--- src/rtl/mfm_pkg.sv ---
`default_nettype none
// ============================================================================
//  Module      : mfm_pkg
//  Description : Shared constants for the MFM flux-transition generator.
//  Revision    : 1.0  initial release
// ============================================================================
package mfm_pkg;

    localparam int MFM_PULSE_W    = 3;
    localparam int MFM_CELL_CLKS  = 4;
    localparam int MFM_PULSE_CLKS = 1;

    // Nominal interval codes produced by the MFM encoder
    localparam int MFM_2T = 2;
    localparam int MFM_3T = 3;
    localparam int MFM_4T = 4;

endpackage : mfm_pkg
`default_nettype wire

--- src/rtl/mfm_shift.sv ---
`default_nettype none
// ============================================================================
//  Module      : mfm_shift
//  Description : Emits one flux pulse per captured interval of pulses*CELL_CLKS
//                cycles and flags completion on done.
//  Revision    : 1.0  initial release
// ============================================================================
module mfm_shift
    import mfm_pkg::*;
#(
    parameter int PULSE_W    = MFM_PULSE_W,
    parameter int CELL_CLKS  = MFM_CELL_CLKS,
    parameter int PULSE_CLKS = MFM_PULSE_CLKS,
    parameter int CNT_W      = 8
) (
    input  logic               clk,
    input  logic               rst_n,
    input  logic               load,
    input  logic [PULSE_W-1:0] pulses,
    output logic               so,
    output logic               done
);

    localparam logic [CNT_W-1:0] C_PULSE_CLKS = CNT_W'(PULSE_CLKS);
    localparam logic [CNT_W-1:0] C_CELL_CLKS  = CNT_W'(CELL_CLKS);
    localparam logic [CNT_W-1:0] C_ONE        = CNT_W'(1);

    logic             active_q, active_d;
    logic [CNT_W-1:0] cnt_q,    cnt_d;
    logic [CNT_W-1:0] len_q,    len_d;
    logic             so_q,     so_d;
    logic             done_q,   done_d;

    logic [CNT_W-1:0] len_new;
    logic [CNT_W-1:0] cnt_inc;
    logic             start;

    assign len_new = CNT_W'(pulses) * C_CELL_CLKS;
    assign cnt_inc = cnt_q + C_ONE;
    // A zero-length request is ignored, so an active interval keeps running.
    assign start   = load && (pulses != '0);

    always_comb begin
        active_d = active_q;
        cnt_d    = cnt_q;
        len_d    = len_q;
        so_d     = so_q;
        done_d   = done_q;
        if (start) begin
            active_d = 1'b1;
            cnt_d    = '0;
            len_d    = len_new;
            so_d     = 1'b1;
            done_d   = 1'b0;
        end else if (active_q) begin
            if (cnt_q == len_q - C_ONE) begin
                active_d = 1'b0;
                cnt_d    = '0;
                so_d     = 1'b0;
                done_d   = 1'b1;
            end else begin
                cnt_d = cnt_inc;
                so_d  = (cnt_inc < C_PULSE_CLKS);
            end
        end else begin
            so_d   = 1'b0;
            done_d = 1'b1;
        end
    end

    always_ff @(posedge clk or negedge rst_n) begin
        if (!rst_n) begin
            active_q <= 1'b0;
            cnt_q    <= '0;
            len_q    <= '0;
            so_q     <= 1'b0;
            done_q   <= 1'b1;
        end else begin
            active_q <= active_d;
            cnt_q    <= cnt_d;
            len_q    <= len_d;
            so_q     <= so_d;
            done_q   <= done_d;
        end
    end

    assign so   = so_q;
    assign done = done_q;

endmodule : mfm_shift
`default_nettype wire

--- config.mk ---
export PLATFORM = ihp-sg13g2
export DESIGN_NAME = mfm_shift
export DESIGN_NICKNAME = d
export VERILOG_FILES = /design/src/rtl/mfm_pkg.sv /design/src/rtl/mfm_shift.sv
export SDC_FILE = /design/constraint.sdc
export NUM_CORES = 1
export LEC_CHECK = 0
export ABC_AREA = 1
export BUFFER_PORTS_ARGS = -buffer_cell sg13g2_buf_4
export CAP_MARGIN = 25
export CORE_AREA = 20 20 83 86
export DETAILED_ROUTE_END_ITERATION = 8
export DIE_AREA = 0 0 103 106
export PLACE_DENSITY_LB_ADDON = 0.25
export SLEW_MARGIN = 20
export SYNTH_ARGS = -nofsm -noshare
export SYNTH_HDL_FRONTEND = slang
export SYNTH_SLANG_ARGS = --single-unit
--- constraint.sdc ---
create_clock -name clk -period 1.1 [get_ports clk]
set_input_delay 0.22 -clock clk [delete_from_list [all_inputs] [get_ports clk]]
set_output_delay 0.22 -clock clk [all_outputs]
set_load 0.01 [all_outputs]
==> results.txt, run 1 <==
* Max capacitance violation total: 0
* Pins over their fanout limit: 0
- Detailed routing placed a total of roughly 3 um of wire on Metal4.
- Number of stages on the worst setup path: 8
- After detailed routing, the number of remaining DRC violations is 0.
- Clk slew on worst S/H paths: around 0.08 ns
- For this design, the slowest cell found on the critical path is dfrbpq_2.
* Post-route antenna net violation count: 0
- The number of antenna violations at the first check in global routing came to 0.
- By count the netlist is led by 18 x nand2_1, 14 x dfrbpq_1, 13 x nor2_1, 12 x inv_1, 6 x o21ai_1.
- Critical path fanouts, max: 4
* Die ar.: roughly 11000 um2
- After synthesis, the mean cell area works out to approximately 15 um2.
- After layout, the design draws a total of ~0.0010 W.
- Walking the worst path, the cells encountered are nor2_1 -> nand2_1 -> nor2_1 -> nor2_1 -> nor2_1 -> nand3_1 -> nand2_2 -> o21ai_1.
- Entering global routing, the biggest net connects 9 pins.
* Routed via count divided by cell count: 5.54
* Worst hold path type: in -> reg
- Proportion of layout cells with a drive suffix above 1: roughly 21%
- Data arrival time of the worst path: around 1.1 ns
- Timing would allow up to just over 1000 MHz.
- Metal3 wirelength from detailed routing: roughly 840 um
* First-iteration detailed-routing DRC count: 60
* Final Slew Violations: 0
- Final antenna diode count: 0
- Number of buffers inserted by post-CTS setup repair: 0
- The longest clock path from root to sink contains 2 buffers.
- Kind of start point of the critical path: register
- The floorplan step set the die height to 106 um.
- The detailed router put a total of around 1200 um of wire on Metal2.
- The root buffer cell chosen for the clock tree is buf_2.
- Global placement routability congestion: approximately 0.45
* Die W: 103 um
* Cell count after synthesis: between 90 and 100
- Relative to the synthesized area, the layout overhead comes to 11.6%.
- Clock skew on the completed layout was measured at 0.00203 ns.
- Worst Max-Slew Pin Slew: around 0.16 ns
- nand2_1 is the most common cell in the netlist.
- On the worst path, the slowest cell contributes a delay of around 0.22 ns.
- The synthesized netlist occupies a cell area of roughly 1400 um2.
- After clock tree synthesis, the flow added hold-fix buffers numbering 0.
- The worst hold path was traced through 3 stages.
- Distinct cell type count of the synthesized netlist: 21
- For the worst-skew pair, the clock arrives at the later sink with an insertion delay of around 0.17 ns.
* Dominant synthesized flop cell: dfrbpq_1
- The total overflow left after global routing is 0.
* Class of the most critical setup path: reg -> reg
- The number of cells on the worst reg-to-reg path is 8.
* Post-placement worst setup slack: approximately 0.12 ns
* Vias after detailed routing: between 500 and 600
* Wire length per cell after detailed routing: about 19 um
* Number of buffers inserted during clock tree synthesis: 3
- The share of synthesized area in the top cell type comes to 50.0%.
- Number of hold violations in the final report: 0
* Drt first pass iters: 4
- Boundary Pins: 8
- The worst-case IR drop observed on VDD is about 4 mV.
* Sinks on the clock net: 14
- At the worst endpoint, the required time is roughly 1.2 ns.
- Finish-stage setup viols: 0
- Across the placement rows, the number of tap cells is 0.
- CTS tree: built
- The via count of the first global-routing pass was ~640.
- The worst setup path is captured at a register.
- The analysis attributes to cell leakage a power of between 100 and 150 nW.
- The number of nets in the synthesized netlist is 100.
* Number of flip-flops and latches in the synthesized netlist: 14
- For this design the ratio of total power to cell area is approximately 650 nW/um2.
- Unrepaired setup endpoints after global routing: false
- Setup TNS Final: 0 ns
- Row generation in the floorplan step produced 16 rows.
- Headroom to the max-slew limit: 93.5%
* # resized after CTS: 0
* Initial cell density of the core: a little over a third
- Global router's overall resource usage: under 10%
* Syn. warnings: 1
* Largest delay contributor family on the critical path: simple AND/OR/NAND/NOR gates
- Top cell by count, worst path: nor2_1
- The number of buffers and inverters on the critical path is 0.
- Core Region: 3770 um2
- Sequential-to-total area share from yosys stat: between 50% and 60%
- Biggest area consumer among synthesized cells: dfrbpq_1
- Input and output buffers added on the ports amount to 7.
- Final-stage net count: approximately 120
* Share of the core filled with cells in the final layout: a little over 40%
- The flow ran to the end, and the final reports show no timing, DRC or antenna violations.
* Dominant cells by area after synthesis: dfrbpq_1 50%, nand2_1 9.5%, nor2_1 6.9%
* Global-route wire length before repair: ~3600 um
* Ratio of final minimum period to clock period: 89.1%
* Deepest level of the CTS H-tree: 1
* Minimum period implied by the final worst setup slack: slightly below 1 ns
- Routed wire length: around 2000 um
* Worst Slack Setup Final: around 0.12 ns
- The wire-length estimate of the detail-placed layout is 1610 um.
-- final timing paths --
kind                                from  endpoint  slack [ns]
worst min register to register      done      done        0.32
worst max-delay path            len_q[3]      done        0.12
min in group asynchronous          rst_n        so        0.25
worst min-delay path                load  len_q[2]        0.20
worst max register to register  len_q[3]      done        0.12
max in group asynchronous          rst_n  cnt_q[0]        0.66
-- routing by layer --
metal / up-vias / share of wire, % / track usage [%]
Metal5: - / 0 / 0
Metal4: 0 / 0.15 / 0
Metal3: 2 / 42 / 4.64
Metal2: 250 / 58 / 7.86
Metal1: 341 / - / -
-- placed cells by master, fill, tap and decap left out, drive strengths merged --
master  instances
nor2           13
nand3           3
nor3            6
a21oi           4
nand2b          2
o21ai           6
nand2          20
dfrbpq         14
inv            14
xnor2           3
xor2            1
nor2b           1
buf            14
a221oi          1
nand4           3
and2            1
mux2            1
-- state kept, by name (all words and copies together) (netlist names) --
name / cells
done: 1
len_q: 3
so: 1
cnt_q: 8
active_q: 1
-- cell families (layout without fill, tap and decap cells) --
| family | count (synthesis) | after routing | synth area share, % |
|---|---|---|---|
| compound gates | 11 | 11 | 8.07 |
| xor+xnor | 4 | 4 | 4.23 |
| simple gates | 49 | 49 | 30.0 |
| mux | 1 | 1 | 1.32 |
| flops | 14 | 14 | 50.0 |
| buf+inv | 15 | 28 | 6.35 |
-- per-stage QoR --
stage                     hold WS [ns]  area [um2]  std cells
final                            0.198        1530        107
after global placement           0.297        1500        104
after CTS                        0.192        1520        107
after floorplan                  0.282        1370         94
after global routing             0.190        1530        107
after detailed placement         0.303        1500        104
-- worst min-delay path: stages --
cell and delay (ns):
buf_4 0.06, nand2_1 0.03, o21ai_1 0.04
-- power by group --
group / total, W / internal, W / switching (W)
combinational: 0.000101 / 0.0000482 / 0.0000523
sequential: 0.000739 / 0.000719 / 0.0000197
clock: 0.000156 / 0.0000551 / 0.000100
total: 0.000995 / 0.000823 / 0.000173
-- layout make-up --
type	count	area (um2)
fill	245	2240
sequential	14	693
multi-input combinational	65	599
timing repair buffer	11	132
inverter	14	79.8
clock buffer	3	27.2
Power figures use the tool's default switching activity.
==> run 2, diff against run 1 <==
SLEW_MARGIN = unset   (was 20)
clock period = 0.8 ns   (was 1.1 ns; I/O delays follow)
==> run 2 against run 1 <==
The flow now finishes with violations (setup timing). Flip-flop and latch count did not move. Count of clock-buffer cells in the layout rose by 1. Non-clock buffer count rose by 32. Critical path depth did not move. Design area rose by 19%. Clock skew rose by 0.00083 ns. Via count rose by 22%. Core utilization rose by 7.7 points. Wire length rose by 22%. Sequential share of layout area fell by 7.3 points. Global-route usage rose by 0.68 points. Largest cell class unchanged.
==> results.txt, run 2 (synthesis gave the netlist of run 1 again) <==
* First-iteration detailed-routing DRC count: 60 (unchanged)
* Number of hold buffers added after cts: 0 (unchanged)
* Buffer levels on the longest clock path: 2 (unchanged)
- I/O Buffers: 7 (unchanged)
- Most flop-heavy register: cnt_q
* Number of buffers inserted during clock tree synthesis: 3 (unchanged)
- Clock Root Buffer: buf_2
- The sum of routed wire length over all layers is 2430 um (+22%).
- Vias after detailed routing: 721 (+22%)
- The count of endpoints failing setup in the final report was 9 (+9).
* Leading cell type in the layout, fill and taps excluded: buf_1
- Vertical extent of the die: 106 um (unchanged)
- Setup repair after global routing could not meet its margin everywhere.
- The sum of overflow across all layers after global routing was 0 (unchanged).
- Remaining routing DRC violations: 0 (unchanged)
- The worst register-to-register path begins at len_q[3].
- The cell-internal power came to 0.00118 W (+44%).
- The all-layer global routing usage is 3.69% (+0.68 points).
- Share of the core filled with cells in the final layout: 48.3% (+7.7 points)
- Worst Slack Setup Final: -0.203 ns (-0.323 ns)
* Number of cell instances on the worst register-to-register path: 8 (unchanged)
- The via count of the first global-routing pass is 798 (+24%).
- Drt first pass iters: 4 (unchanged)
- Outcome: finished with violations
* Clk slew on worst S/H paths: 0.08 ns (about the same)
- Ratio of final minimum period to clock period: 125% (+36 points)
* Worst Max-Slew Pin Slew: 0.152 ns (-0.0106 ns)
- Flop-to-flop setup slack: -0.20 ns (-0.32 ns)
* Power per cell area: 791 nW/um2 (+22%)
- The half-perimeter wire length after placement is 1930 um (+20%).
- STA classifies the critical path endpoint as a register.
- The sequential cell fraction of total power was 69.9% (-4.4 points).
- Die W: 103 um (unchanged)
- Compared with the post-synthesis result, the final layout area differs by 32.9%.
- Global-route wire length before repair: 4520 um (+25%)
* Core Region: 3770 um2 (unchanged)
* Proportion of layout cells with a drive suffix above 1: 22.9% (+2.3 points)
- The maximum number of pins on one net before global-route repair came to 9 (unchanged).
- Antenna violations before repair: 0 (unchanged)
- The later-pin clock latency in the skew report was 0.17 ns (about the same).
- Flip-flop and latch area: 693 um2 (unchanged)
* Switching power share of the total: 18.0% (+0.71 points)
* Number of flip-flops in the largest register: 8 (unchanged)
- Area occupied by multi-input gates: 626 um2 (+4.5%)
* Minimum period implied by the final worst setup slack: 1.00 ns (+0.0227 ns)
* Critical path fanouts, max: 4 (unchanged)
- Max capacitance violation total: 0 (unchanged)
* Post-route antenna net violation count: 0 (unchanged)
- The headroom to the max-slew limit is 93.9% (+0.42 points).
- Initial cell density of the core: 36.3% (unchanged)
* Launch instance of the worst min-delay path: load
- The largest registers in the layout are cnt_q: 8 flops, len_q: 3 flops.
* Worst reg2reg path endpoint: so
- Total chip power: 0.00144 W (+45%)
- Global placement routability congestion: 0.453 (unchanged)
- The routed length per placed instance is 17.3 um (-6.9%).
- Deepest level of the CTS H-tree: 1 (unchanged)
* Worst hold path type: in -> reg
- Die ar.: 10900 um2 (unchanged)
- The average via count per standard cell was 5.15 (-7.1%).
- The clock sink count was 14 (unchanged).
- Final-stage net count: 147 (+28%)
* Setup TNS Final: -1.53 ns (-1.53 ns)
* CTS tree: built
- Post-placement worst setup slack: -0.216 ns (-0.339 ns)
- In this run the worst setup path begins at len_q[3].
- Leading cell types in the layout, fill and taps excluded: 32 x buf_1, 17 x nand2_1, 12 x nor2_1
- Leakage power: 128 nW (-13%)
- The number of endpoints with negative hold slack in the final report came to 0 (unchanged).
- The number of standard-cell rows in the floorplan came to 16 (unchanged).
* Final Slew Violations: 0 (unchanged)
* Endpoint of the worst hold path: len_q[4]
* Share of power burned in the clock network: 16.0% (+0.4 points)
* Kind of start point of the critical path: register
* Tap cell count: 0 (unchanged)
- The number of max-fanout violations in the final report was 0 (unchanged).
- The worst endpoint data arrival time is 1.05 ns (about the same).
- Final antenna diode count: 0 (unchanged)
* Boundary Pins: 8 (unchanged)
- The total of fill cells in the finished design is 239 (-2.4%).
- The fraction of power consumed by combinational cells came to 14.0% (+3.9 points).
- The switching power is 0.000260 W (+51%).
- Required time reported for the critical path endpoint: 0.85 ns (-0.32 ns)
- Class of the most critical setup path: reg -> reg
* Peak VDD IR: 12.7 mV (+220%)
- Violations in the final reports: setup timing
* Post-route clock skew: 0.00286 ns (+0.000828 ns)
- Highest achievable clock rate: 997 MHz (-2.3%)
* Number of cells on the worst hold path: 3 (unchanged)
-- run 2: cell count changes in the layout (fill, tap and decap cells not counted), moves of 2 or more --
cell	change
buf_1	+29
nor3_1	-2
nor3_2	+2
buf_4	+3
-- run 2: power groups by stage --
stage	Combinational (W)	Clock, W	Sequential, W
after floorplan	0.0000886	0	0.00103
after global placement	0.000180	0	0.00103
after detailed placement	0.000184	0	0.00103
final	0.000203	0.000231	0.00101
after global routing	0.000231	0.000265	0.00101
after CTS	0.000202	0.000234	0.00101
-- run 2: layout make-up --
type,count,share of cell area (%)
clock buffers,4,1.89
inverters,14,4.48
flip-flops and latches,14,38.0
multi-input cells,65,34.3
repair buffers,43,21.3
-- run 2: worst max path at each step --
| stage | end | cells past startpoint |
|---|---|---|
| after floorplan | so | 6 |
| after global placement | cnt_q[2] | 8 |
| after detailed placement | done | 8 |
| after CTS | so | 6 |
| after global routing | cnt_q[6] | 5 |
| final | so | 8 |
-- run 2: layer usage --
metal	wire length [um]	GRT usage [%]
Metal4	42	0
Metal5	0	0
Metal3	964	5.00
Metal2	1420	10.6
-- run 2: stage by stage --
step / hold slack (ns) / cell area (um2) / std cells
6_report: 0.143 / 1820 / 140
5_1_grt: 0.139 / 1820 / 140
4_1_cts: 0.143 / 1810 / 140
3_5_place_dp: 0.311 / 1700 / 129
3_3_place_gp: 0.298 / 1700 / 129
2_1_floorplan: 0.256 / 1380 / 94
-- run 2: worst max-delay path, stage by stage (launching register included) --
cell	delay [ns]
dfrbpq_1	0.23
buf_1	0.11
xnor2_1	0.10
nand2b_1	0.09
nand2_1	0.05
nand3_1	0.05
buf_4	0.10
nand2_2	0.06
o21ai_1	0.10
-- run 2: repair_timing --
item | 4_1_cts | 5_1_grt
setup endpoints to repair | 9 | 10
resized for setup | 4 | 4
setup buffers | 8 | 0
pin swaps | 9 | 5
